==> config.mk <==
export PLATFORM = asap7
export DESIGN_NAME = prime_test_scheduler
export DESIGN_NICKNAME = d
export VERILOG_FILES = /design/src/rtl/prime_pkg.sv /design/src/rtl/prime_test_unit.sv /design/src/rtl/prime_test_scheduler.sv
export SDC_FILE = /design/constraint.sdc
export NUM_CORES = 1
export LEC_CHECK = 0
export ABC_AREA = 1
export BUFFER_PORTS_ARGS = -buffer_cell BUFx2_ASAP7_75t_R
export CORE_MARGIN = 1
export CORE_UTILIZATION = 42
export CORNER = WC
export CTS_BUF_LIST = BUFx8_ASAP7_75t_R
export CTS_CLUSTER_DIAMETER = 40
export DETAILED_ROUTE_END_ITERATION = 8
export PLACE_DENSITY = 0.57
export SLEW_MARGIN = 30
export SYNTH_ARGS = -nofsm -noshare
export SYNTH_HDL_FRONTEND = slang
export SYNTH_SLANG_ARGS = --single-unit
==> constraint.sdc <==
# times in ps, capacitances in fF
create_clock -name clk -period 7080 [get_ports clk]
set_clock_uncertainty 15 [all_clocks]
set_input_delay 708 -clock clk [delete_from_list [all_inputs] [get_ports clk]]
set_output_delay 708 -clock clk [all_outputs]
set_load 5 [all_outputs]
==> src/rtl/prime_pkg.sv <==
// Shared types and constants for the prime-test scheduler and its test engine.
package prime_pkg;

  // Scheduler FSM states.
  typedef enum logic [1:0] {
    S_IDLE = 2'd0,
    S_TEST = 2'd1,
    S_DONE = 2'd2
  } state_e;

  // 6k+-1 trial division: first divisor pair is (5, 7), then step by 6.
  localparam int unsigned FIRST_DIV = 5;
  localparam int unsigned DIV_STEP  = 6;

  // Increment modulo n, used for the round-robin pointer.
  function automatic int wrap_inc(input int v, input int n);
    return (v + 1 >= n) ? 0 : v + 1;
  endfunction

endpackage

==> src/rtl/prime_test_unit.sv <==
// Iterative primality engine: one screen cycle, then one 6k+-1 divisor pair per cycle.
// Pulses done for one cycle with the verdict on is_prime; abort drops the test silently.
module prime_test_unit
  import prime_pkg::*;
#(
  parameter int WIDTH = 16
) (
  input  logic             clk,
  input  logic             reset_n,
  input  logic             start,
  input  logic [WIDTH-1:0] num,
  input  logic             abort,
  output logic             done,
  output logic             is_prime
);

  logic             r_active;
  logic             r_screen;
  logic [WIDTH-1:0] r_n;
  logic [WIDTH-1:0] r_d;

  logic             w_screen_hit;
  logic             w_screen_prime;
  logic             w_loop_hit;
  logic             w_loop_prime;
  logic [2*WIDTH-1:0] w_dd;
  logic [WIDTH:0]     w_d2;
  logic [WIDTH:0]     w_n_ext;

  // Widened divisor arithmetic: d*d in 2*WIDTH bits and d+2 in WIDTH+1 bits never wrap.
  assign w_dd    = {{WIDTH{1'b0}}, r_d} * {{WIDTH{1'b0}}, r_d};
  assign w_d2    = {1'b0, r_d} + (WIDTH + 1)'(2);
  assign w_n_ext = {1'b0, r_n};

  // Screen step: small values and multiples of 2 or 3 are decided in the first cycle.
  always_comb begin
    // NOTE: every combinational output gets a default first so no path leaves it unassigned (no latch).
    w_screen_hit   = 1'b1;
    w_screen_prime = 1'b0;
    if (r_n <= WIDTH'(1)) begin
      w_screen_prime = 1'b0;
    end else if (r_n == WIDTH'(2) || r_n == WIDTH'(3)) begin
      w_screen_prime = 1'b1;
    end else if (!r_n[0] || (r_n % WIDTH'(3)) == '0) begin
      w_screen_prime = 1'b0;
    end else begin
      w_screen_hit = 1'b0;
    end
  end

  // Loop step: stop as prime once d*d exceeds n, or as composite on a divisor hit.
  always_comb begin
    w_loop_hit   = 1'b0;
    w_loop_prime = 1'b0;
    if (w_dd > {{WIDTH{1'b0}}, r_n}) begin
      w_loop_hit   = 1'b1;
      w_loop_prime = 1'b1;
    end else if ((r_n % r_d) == '0 || (w_n_ext % w_d2) == '0) begin
      w_loop_hit   = 1'b1;
      w_loop_prime = 1'b0;
    end
  end

  assign done     = r_active && (r_screen ? w_screen_hit : w_loop_hit);
  assign is_prime = r_screen ? w_screen_prime : w_loop_prime;

  // Engine state: load on start, advance the divisor each undecided cycle, clear on finish/abort.
  always_ff @(posedge clk) begin
    // NOTE: sequential state uses non-blocking assignments so every register samples pre-edge values.
    if (!reset_n) begin
      r_active <= 1'b0;
      r_screen <= 1'b0;
      r_n      <= '0;
      r_d      <= WIDTH'(FIRST_DIV);
    end else if (abort) begin
      r_active <= 1'b0;
    end else if (start) begin
      r_active <= 1'b1;
      r_screen <= 1'b1;
      r_n      <= num;
    end else if (r_active) begin
      if (done) begin
        r_active <= 1'b0;
      end else begin
        r_screen <= 1'b0;
        r_d      <= r_screen ? WIDTH'(FIRST_DIV) : r_d + WIDTH'(DIV_STEP);
      end
    end
  end

endmodule

==> src/rtl/prime_test_scheduler.sv <==
// Round-robin front end sharing one prime_test_unit between NUM_REQ requesters.
// One test in flight; the result returns as a one-cycle pulse to the owning requester.
module prime_test_scheduler
  import prime_pkg::*;
#(
  parameter int NUM_REQ = 4,
  parameter int WIDTH   = 16
) (
  input  logic                     clk,
  input  logic                     reset_n,
  input  logic [NUM_REQ-1:0]       req_valid,
  input  logic [NUM_REQ*WIDTH-1:0] req_num,
  output logic [NUM_REQ-1:0]       req_ready,
  input  logic                     flush,
  output logic [NUM_REQ-1:0]       rsp_valid,
  output logic [WIDTH-1:0]         rsp_num,
  output logic                     rsp_is_prime,
  output logic                     busy
);

  localparam int PTR_W = (NUM_REQ > 1) ? $clog2(NUM_REQ) : 1;

  state_e             r_state;
  state_e             w_state_nxt;
  logic [PTR_W-1:0]   r_rr_ptr;
  logic [PTR_W-1:0]   r_id;
  logic [WIDTH-1:0]   r_num;
  logic [NUM_REQ-1:0] r_rsp_valid;
  logic [WIDTH-1:0]   r_rsp_num;
  logic               r_rsp_is_prime;

  logic [PTR_W:0]     w_pick;
  logic               w_grant_found;
  logic [PTR_W-1:0]   w_grant_id;
  logic               w_accept;
  logic [WIDTH-1:0]   w_cand;
  logic               w_abort;
  logic               w_unit_done;
  logic               w_unit_prime;

  // First valid requester scanning ptr, ptr+1, ... mod NUM_REQ; returns {found, index}.
  function automatic logic [PTR_W:0] rr_pick(input logic [NUM_REQ-1:0] valid,
                                             input logic [PTR_W-1:0]   ptr);
    logic [PTR_W:0]   pick;
    logic [PTR_W-1:0] idx;
    pick = '0;
    for (int k = NUM_REQ - 1; k >= 0; k--) begin
      idx = PTR_W'((int'(ptr) + k) % NUM_REQ);
      if (valid[idx]) pick = {1'b1, idx};
    end
    return pick;
  endfunction

  assign w_pick        = rr_pick(req_valid, r_rr_ptr);
  assign w_grant_found = w_pick[PTR_W];
  assign w_grant_id    = w_pick[PTR_W-1:0];
  assign w_accept      = reset_n && (r_state == S_IDLE) && w_grant_found;
  assign w_cand        = req_num[int'(w_grant_id)*WIDTH +: WIDTH];
  assign w_abort       = flush && (r_state != S_IDLE);

  assign req_ready     = w_accept ? (NUM_REQ'(1) << w_grant_id) : '0;
  assign busy          = (r_state != S_IDLE);
  assign rsp_valid     = r_rsp_valid;
  assign rsp_num       = r_rsp_num;
  assign rsp_is_prime  = r_rsp_is_prime;

  prime_test_unit #(
    .WIDTH(WIDTH)
  ) u_unit (
    .clk     (clk),
    .reset_n (reset_n),
    .start   (w_accept),
    .num     (w_cand),
    .abort   (w_abort),
    .done    (w_unit_done),
    .is_prime(w_unit_prime)
  );

  // Next state: accept in IDLE, wait for the engine (or a flush) in TEST, one cycle in DONE.
  always_comb begin
    w_state_nxt = r_state;
    case (r_state)
      S_IDLE: if (w_accept) w_state_nxt = S_TEST;
      S_TEST: begin
        if (flush)            w_state_nxt = S_IDLE;
        else if (w_unit_done) w_state_nxt = S_DONE;
      end
      S_DONE:  w_state_nxt = S_IDLE;
      default: w_state_nxt = S_IDLE;
    endcase
  end

  // State register.
  always_ff @(posedge clk) begin
    if (!reset_n) r_state <= S_IDLE;
    else          r_state <= w_state_nxt;
  end

  // Accept bookkeeping: candidate, owner id and round-robin pointer advance.
  always_ff @(posedge clk) begin
    if (!reset_n) begin
      r_rr_ptr <= '0;
      r_id     <= '0;
      r_num    <= '0;
    end else if (w_accept) begin
      r_rr_ptr <= PTR_W'(wrap_inc(int'(w_grant_id), NUM_REQ));
      r_id     <= w_grant_id;
      r_num    <= w_cand;
    end
  end

  // Response registers: pulse rsp_valid for the DONE cycle, hold number/verdict until the next result.
  always_ff @(posedge clk) begin
    if (!reset_n) begin
      r_rsp_valid    <= '0;
      r_rsp_num      <= '0;
      r_rsp_is_prime <= 1'b0;
    end else begin
      r_rsp_valid <= '0;
      if (r_state == S_TEST && !flush && w_unit_done) begin
        r_rsp_valid    <= NUM_REQ'(1) << r_id;
        r_rsp_num      <= r_num;
        r_rsp_is_prime <= w_unit_prime;
      end
    end
  end

endmodule

==> flow_summary.ini, run 1 <==
[die]
io_pins = 97
die_area_um2 = 1584
dieHeight_um = 39.80
core_um2 = 1417
start_util = 0.4237
num_rows = 139
fp.dieW_um = 39.80

[placed_design]
placed_area_um2 = 606.3
gp_congestion = 0.6191
port_buffers = 96
dp_hpwl_um = 13440

[finish]
layout_commonest_cell = INVx1
layout.nets = 6052
areaGrowthSynthToFinish_pct = 1.642
drive_gt1_frac = 0.1752
fillers = 7778
most-common-layout-cells = 921 x INVx1, 888 x NAND2x1, 780 x NOR2x1
stdcell_area_um2 = 610.1
antenna_cells = 0

[grt]
grt.overflow.total = 0
grt_pass1_vias = 43040
grt_usage = 0.1189
grt_max_degree = 33
grt_pass1_wl_um = 23960

[clock_network]
ctsHoldBuffers = 0
ctsResizeCount = 0
root_buffer = BUFx8
clkSinkCount = 61
cts_buffer_depth = 2
htree_num_levels = 3
cts_tree = done
cts_buffers = 9
clk_pin_slew_ps = 25
cts_setup_buffers = 0
insertion_delay_ps = 78

[logic_synthesis]
synth_compound_area_frac = 0.3295
synth_comb_area_leader = simple AND/OR/NAND/NOR gates
synth_ff_type = DFFHQNx1
yosysWarnings = 1
synth_cell_types = 46
yosys-top-cells-area = AOI21x1 14%, OAI21x1 13%, NAND2x1 13%
synth_simple_gate_area_frac = 0.3853
yosysSeqAreaShare = 0.02963
yosysTopAreaCell = AOI21x1
synthCells = 5865
async_flop_share = 0
netlist_area_um2 = 600.2
synth_xor_area_frac = 0.1005
avgSynthCellArea_um2 = 0.1023
synth_top_area_share = 0.1387
yosys_register_bits = 61
synth.net_count = 6059
yosys.area_share.adder = 0.04598

[sta]
slew-limit-headroom = 0.3152
period_minus_slack_ps = 6256
worst_slew_pin_slew_ps = 219.2
fin_crit_sh = 0.8836
setup_viol = 0
finalHoldViolations = 0
max_freq_mhz = 159.9
rsz0062_at_grt = no
drv_slew = 0
fin_tns_setup_ps = 0

[routing]
route.vias.total = 47640
dr.pass1.iters = 4
drtIter0Drc = 654
dr.max_layer_used = M5
ant_nets = 0
drt_wl_total_um = 15810
wl_m2_um = 5940
wire_per_inst_um = 2.545
wl_m4_um = 1395
drc_errors = 0
wl_m3_um = 8260
avgViaCountPerCell = 7.670

[setup_path]
cpMaxStageDelayCell = DFFHQNx2
path_common_cell = NAND2x1
crit_arrival_ps = 6298
endpoint_kind = flip-flop
path_max_fanout = 26
worstPathRequired_ps = 7122
critPathKind = flip-flop to flip-flop
critPathLaunchType = flip-flop
max_stage_delay_ps = 168
r2r_setup_slack_ps = 824

[outcome]
status = complete, no violations

[min_path]
hp-class = flip-flop to flip-flop

[job]
drv_cap = 0
-- layer usage --
| layer | vias up | track usage |
|---|---|---|
| M6 | 0 | 0 |
| M1 | 18480 | - |
| M2 | 26780 | 0.2755 |
| M4 | 154 | 0.01976 |
| M7 | - | 0 |
| M5 | 0 | 0.01078 |
| M3 | 2228 | 0.2637 |
-- synth_stat cells, types with 54 or more instances --
| cell type | instances |
|---|---|
| NOR3x1 | 106 |
| OA21x2 | 66 |
| OAI21x1 | 670 |
| NAND3x1 | 202 |
| NAND2x1 | 888 |
| AOI21x1 | 714 |
| BUFx2 | 153 |
| AND2x2 | 182 |
| AND3x1 | 77 |
| INVx1 | 933 |
| XOR2x2 | 322 |
| XNOR2x2 | 54 |
| AO21x1 | 169 |
| NOR2x1 | 780 |
| FAx1 | 123 |
| DFFHQNx1 | 61 |
-- sequential cells by signal (all words and copies together) (netlist names) --
name             count
u_unit.r_n           3
u_unit.r_active      1
r_id                 2
rsp_is_prime         1
u_unit.r_d          16
r_num               13
rsp_num             16
rsp_valid            4
r_state              2
u_unit.r_screen      1
r_rr_ptr             2
-- stage by stage --
step / hold slack, ps / utilization / setup slack [ps] / cells
finish: 61.28 / 0.4307 / 824.3 / 6211
global route: 64.23 / 0.4307 / 590.8 / 6211
CTS: 62.12 / 0.4296 / 869.6 / 6199
detailed placement: 61.67 / 0.4280 / 878.2 / 6183
global placement: 61.47 / 0.4248 / 649.4 / 6143
floorplan: 59.13 / - / 1853 / 5865
-- path summary, 6_finish.rpt --
check                             startpoint                     endpoint  depth (start not counted)
hold / removal       rsp_num[1]$_SDFFE_PN0P_      rsp_num[1]$_SDFFE_PN0P_                          1
hold reg to reg      rsp_num[1]$_SDFFE_PN0P_      rsp_num[1]$_SDFFE_PN0P_                          1
setup / recovery  u_unit.r_d[4]$_SDFFE_PN0P_  u_unit.r_d[10]$_SDFFE_PN0P_                        131
setup reg to reg  u_unit.r_d[4]$_SDFFE_PN0P_  u_unit.r_d[10]$_SDFFE_PN0P_                        131
-- worst max-delay path, delay by kind of cell, from the launching register on --
family	cells	cell delay (ps)
and+or+nand+nor	64	2809
buffers and inverters	27	1454
AOI/OAI and AO/OA	35	1418
adders and majority gates	4	241
DFF	1	168
xor gates and xnor gates	1	48
-- layout make-up --
type                       instances  area, um2  area share
tap                              348      10.15     0.01663
timing repair buffer             246      20.59     0.03374
inverter                         950      42.12     0.06904
clock inverter                     5     0.3208   0.0005258
sequential                        61      18.02     0.02954
clock buffer                      11      1.925    0.003155
multi-input combinational       4590      517.0      0.8474
-- cell families (layout without fill, tap and decap cells) --
family	Yosys count	after routing
simple gates	2344	2344
xor+xnor	376	376
buf+inv	1214	1212
flops	61	61
fa+ha+maj	142	142
compound gates	1728	1728
Power of run 1 is left out: the tool's default activity adds up to more than one toggle a clock period on the data nets, which glitch-free logic cannot reach.
==> inputs of run 2 (changes only) <==
--- a/config.mk
+++ b/config.mk
@@ -10,10 +10,8 @@
 export CORE_MARGIN = 1
 export CORE_UTILIZATION = 42
 export CORNER = WC
-export CTS_BUF_LIST = BUFx8_ASAP7_75t_R
-export CTS_CLUSTER_DIAMETER = 40
+export CTS_CLUSTER_DIAMETER = 25
 export DETAILED_ROUTE_END_ITERATION = 8
-export PLACE_DENSITY = 0.57
 export SLEW_MARGIN = 30
 export SYNTH_ARGS = -nofsm -noshare
 export SYNTH_HDL_FRONTEND = slang
==> flow_summary.ini, run 2 (synthesized netlist as in run 1, its figures left out) <==
[clock_network]
insertion_delay_ps = 78
ctsResizeCount = 0
root_buffer = BUFx8
cts_buffers = 9
htree_num_levels = 3
cts_tree = done
clkSinkCount = 61
clk_pin_slew_ps = 25
cts_setup_buffers = 0
cts_buffer_depth = 2
ctsHoldBuffers = 0

[routing]
drt_wl_total_um = 15060
wire_per_inst_um = 2.425
drtIter0Drc = 614
dr.pass1.iters = 4
drc_errors = 0
avgViaCountPerCell = 7.571
route.vias.total = 47000
ant_nets = 0

[outcome]
status = complete, no violations

[grt]
grt_max_degree = 45
grt_pass1_vias = 42940
grt_usage = 0.1134
grt_pass1_wl_um = 23180
grt.overflow.total = 0

[finish]
most-common-layout-cells = 920 x INVx1, 888 x NAND2x1, 780 x NOR2x1
layout_commonest_cell = INVx1
drive_gt1_frac = 0.1747
areaGrowthSynthToFinish_pct = 1.793
layout.nets = 6049
antenna_cells = 0

[setup_path]
max_stage_delay_ps = 177
path_common_cell = NAND2x1
endpoint_kind = flip-flop
critPathLaunchType = flip-flop
path_max_fanout = 22
cpMaxStageDelayCell = DFFHQNx3
crit_arrival_ps = 6174
critPathKind = flip-flop to flip-flop
worstPathRequired_ps = 7117

[die]
dieHeight_um = 39.80
start_util = 0.4237
fp.dieW_um = 39.80
die_area_um2 = 1584
num_rows = 139
io_pins = 97
core_um2 = 1417

[job]
drv_cap = 0

[sta]
slew-limit-headroom = 0.3198
fin_tns_setup_ps = 0
period_minus_slack_ps = 6137
finalHoldViolations = 0
worst_slew_pin_slew_ps = 217.7
max_freq_mhz = 162.9
rsz0062_at_grt = no
hold_ws_ps = 62.03
setup_viol = 0
drv_slew = 0
fin_crit_sh = 0.8668

[placed_design]
gp_congestion = 0.6289
dp_hpwl_um = 12970
port_buffers = 96

[min_path]
hp-class = flip-flop to flip-flop
[run 2: final timing paths]
path,start,endpoint,slack [ps],depth (start not counted)
max,u_unit.r_d[2]$_SDFFE_PN1P_,rsp_num[13]$_SDFFE_PN0P_,943,120
min,rsp_num[10]$_SDFFE_PN0P_,rsp_num[10]$_SDFFE_PN0P_,62,1
max reg2reg,u_unit.r_d[2]$_SDFFE_PN1P_,rsp_num[13]$_SDFFE_PN0P_,943,120
min reg2reg,rsp_num[10]$_SDFFE_PN0P_,rsp_num[10]$_SDFFE_PN0P_,62,1
[run 2: layer usage]
metal	wire (um)	GRT usage	share of wire
M2	5705	0.2700	0.38
M4	1330	0.01468	0.088
M5	120	0.006517	0.0080
M3	7899	0.2515	0.52
M7	0	0	0
M6	0	0	0
[run 2: area by class of cell]
cell class	instances	area, um2
inverters	950	42.09
flip-flops and latches	61	18.02
repair buffers	243	21.36
fillers	7726	805.6
well taps	348	10.15
clock buffers	14	2.245
multi-input cells	4590	516.9
clock inverters	2	0.1750
[run 2: per-stage QoR]
stage                 util  cell area (um2)  cells  setup WS [ps]
CTS                 0.4289            607.6   6185          881.2
global placement    0.4244            601.1   6138          605.7
global route        0.4313            611.0   6208          681.2
finish              0.4313            611.0   6208          942.9
floorplan                -            600.2   5865           1853
detailed placement  0.4272            605.2   6169          887.4
[run 2: worst max-delay path, delay by kind of cell (launching register included)]
| family | cells | cell delay, ps |
|---|---|---|
| AOI/OAI and AO/OA | 36 | 1584 |
| xor gates and xnor gates | 3 | 196 |
| buffers and inverters | 20 | 1238 |
| DFF | 1 | 177 |
| and+or+nand+nor | 61 | 2796 |
Power of run 2 is left out for the same reason.
==> inputs of run 3 (changes only) <==
--- a/config.mk
+++ b/config.mk
@@ -5,7 +5,7 @@
 export SDC_FILE = /design/constraint.sdc
 export NUM_CORES = 1
 export LEC_CHECK = 0
-export ABC_AREA = 1
+export ABC_AREA = 0
 export BUFFER_PORTS_ARGS = -buffer_cell BUFx2_ASAP7_75t_R
 export CORE_MARGIN = 1
 export CORE_UTILIZATION = 42
==> flow_summary.ini, run 3 <==
[outcome]
status = complete, no violations

[setup_path]
path_common_cell = AO21x1
critPathKind = flip-flop to flip-flop
endpoint_kind = flip-flop
critPathLaunchType = flip-flop
worstPathRequired_ps = 7140
cpMaxStageDelayCell = DFFHQNx2
max_stage_delay_ps = 179
path_max_fanout = 26
r2r_setup_slack_ps = 684
crit_arrival_ps = 6456

[die]
core_um2 = 1293
io_pins = 97
fp.dieW_um = 38.05
dieHeight_um = 38.05
die_area_um2 = 1448
start_util = 0.4220
num_rows = 133

[logic_synthesis]
async_flop_share = 0
synth_cell_types = 67
yosysTopAreaCell = XNOR2x2
avgSynthCellArea_um2 = 0.1164
netlist_area_um2 = 545.8
yosys-top-cells-area = XNOR2x2 13%, AND2x2 5.1%, FAx1 4.6%
yosysSeqAreaShare = 0.03259
synth_top_area_share = 0.1299
synth_ff_type = DFFHQNx1
yosysWarnings = 1
synth_common_cells = 442 x XNOR2x2, 329 x INVx1, 318 x AND2x2, 279 x AO21x1, 250 x AND3x1
synth_most_common_cell = XNOR2x2
synth.net_count = 4884
synthCells = 4690
yosys_register_bits = 61

[clock_network]
ctsResizeCount = 0
cts_buffers = 9
htree_num_levels = 3
cts_tree = done
clkSinkCount = 61
cts_setup_buffers = 0
cts_buffer_depth = 2
clk_pin_slew_ps = 25
insertion_delay_ps = 82
root_buffer = BUFx8
ctsHoldBuffers = 0

[sta]
fin_crit_sh = 0.9034
period_minus_slack_ps = 6396
rsz0062_at_grt = no
worst_slew_pin_slew_ps = 219.3
drv_slew = 0
max_freq_mhz = 156.3
slew-limit-headroom = 0.3148
fin_tns_setup_ps = 0
setup_viol = 0
finalHoldViolations = 0

[finish]
fillers = 6674
drive_gt1_frac = 0.4285
areaGrowthSynthToFinish_pct = -1.870
layout.nets = 4735
most-common-layout-cells = 442 x XNOR2x2, 319 x INVx1, 318 x AND2x2
seqCellArea_um2 = 18.23
layout_commonest_cell = XNOR2x2
multiInputGateArea_um2 = 475.6
antenna_cells = 0

[grt]
grt_pass1_vias = 39030
grt_pass1_wl_um = 22570
grt_max_degree = 51
grt.overflow.total = 0
grt_usage = 0.1228

[placed_design]
port_buffers = 96
gp_congestion = 0.6159
dp_hpwl_um = 12000

[routing]
route.vias.total = 45240
ant_nets = 0
drc_errors = 0
drt_wl_total_um = 15340
avgViaCountPerCell = 9.273
drtIter0Drc = 1158
wire_per_inst_um = 3.144
dr.pass1.iters = 4

[min_path]
hp-class = flip-flop to flip-flop

[job]
drv_cap = 0
-- run 3: cell types whose count changed in the layout (fill, tap and decap cells not counted), sizes merged, moves of 256 or more --
cell and change:
NAND2 -661, XOR2 -256, OAI21 -575, XNOR2 +407
NOR2 -573, AOI21 -609, INV -614
-- run 3: per-layer routing --
| layer | GRT usage | vias to the layer above | share of wire | wire length, um |
|---|---|---|---|---|
| M4 | 0.02454 | 201 | 0.10 | 1603 |
| M3 | 0.2637 | 2999 | 0.51 | 7759 |
| M7 | 0.0001148 | - | 0.000065 | 1 |
| M1 | - | 16410 | - | - |
| M2 | 0.2893 | 25620 | 0.37 | 5726 |
| M5 | 0.01286 | 6 | 0.015 | 233 |
| M6 | 0.0006387 | 2 | 0.00098 | 15 |
-- run 3: through the flow --
stage / hold WS, ps / instance area (um2) / util / setup WS [ps] / cells
floorplan: 70.71 / 545.8 / - / 1415 / 4690
global placement: 76.25 / 530.9 / 0.4105 / 721.1 / 4843
detailed placement: 76.39 / 532.9 / 0.4120 / 732.8 / 4859
CTS: 76.74 / 535.2 / 0.4138 / 719.2 / 4875
global route: 81.12 / 535.6 / 0.4141 / 509.7 / 4879
finish: 77.59 / 535.6 / 0.4141 / 683.8 / 4879
-- run 3: final cells by class --
type                            count  share of cell area
Sequential cell                    61             0.03402
Inverter                          332             0.02752
Clock buffer                       10            0.003076
Timing Repair Buffer              187             0.02828
Clock inverter                      6            0.001089
Tap cell                          333             0.01813
Multi-Input combinational cell   3950              0.8879
-- run 3: kinds of logic after synthesis --
| group | count (synthesis) | share of synthesized area |
|---|---|---|
| DFF | 61 | 0.03259 |
| xor gates and xnor gates | 527 | 0.1554 |
| buffers and inverters | 679 | 0.09613 |
| AOI/OAI and AO/OA | 1369 | 0.3228 |
| adders and majority gates | 250 | 0.07653 |
| and+or+nand+nor | 1804 | 0.3166 |
-- run 3: path summary, 6_finish.rpt --
| path | start | to | depth (start not counted) |
|---|---|---|---|
| setup / recovery | u_unit.r_d[14]$_SDFFE_PN0P_ | u_unit.r_d[12]$_SDFFE_PN0P_ | 107 |
| hold / removal | r_id[0]$_SDFFE_PN0P_ | rsp_valid[2]$_SDFF_PN0_ | 1 |
| setup reg to reg | u_unit.r_d[14]$_SDFFE_PN0P_ | u_unit.r_d[12]$_SDFFE_PN0P_ | 107 |
| hold reg to reg | r_id[0]$_SDFFE_PN0P_ | rsp_valid[2]$_SDFF_PN0_ | 1 |
-- run 3: critical path, delay by kind of cell (launching register included) --
family                     cells  cell delay (ps)
AOI/OAI and AO/OA             44             2648
DFF                            1              179
xor gates and xnor gates       9              456
and+or+nand+nor               37             2168
buffers and inverters         10              463
adders and majority gates      7              418
Power of run 3 is left out for the same reason.
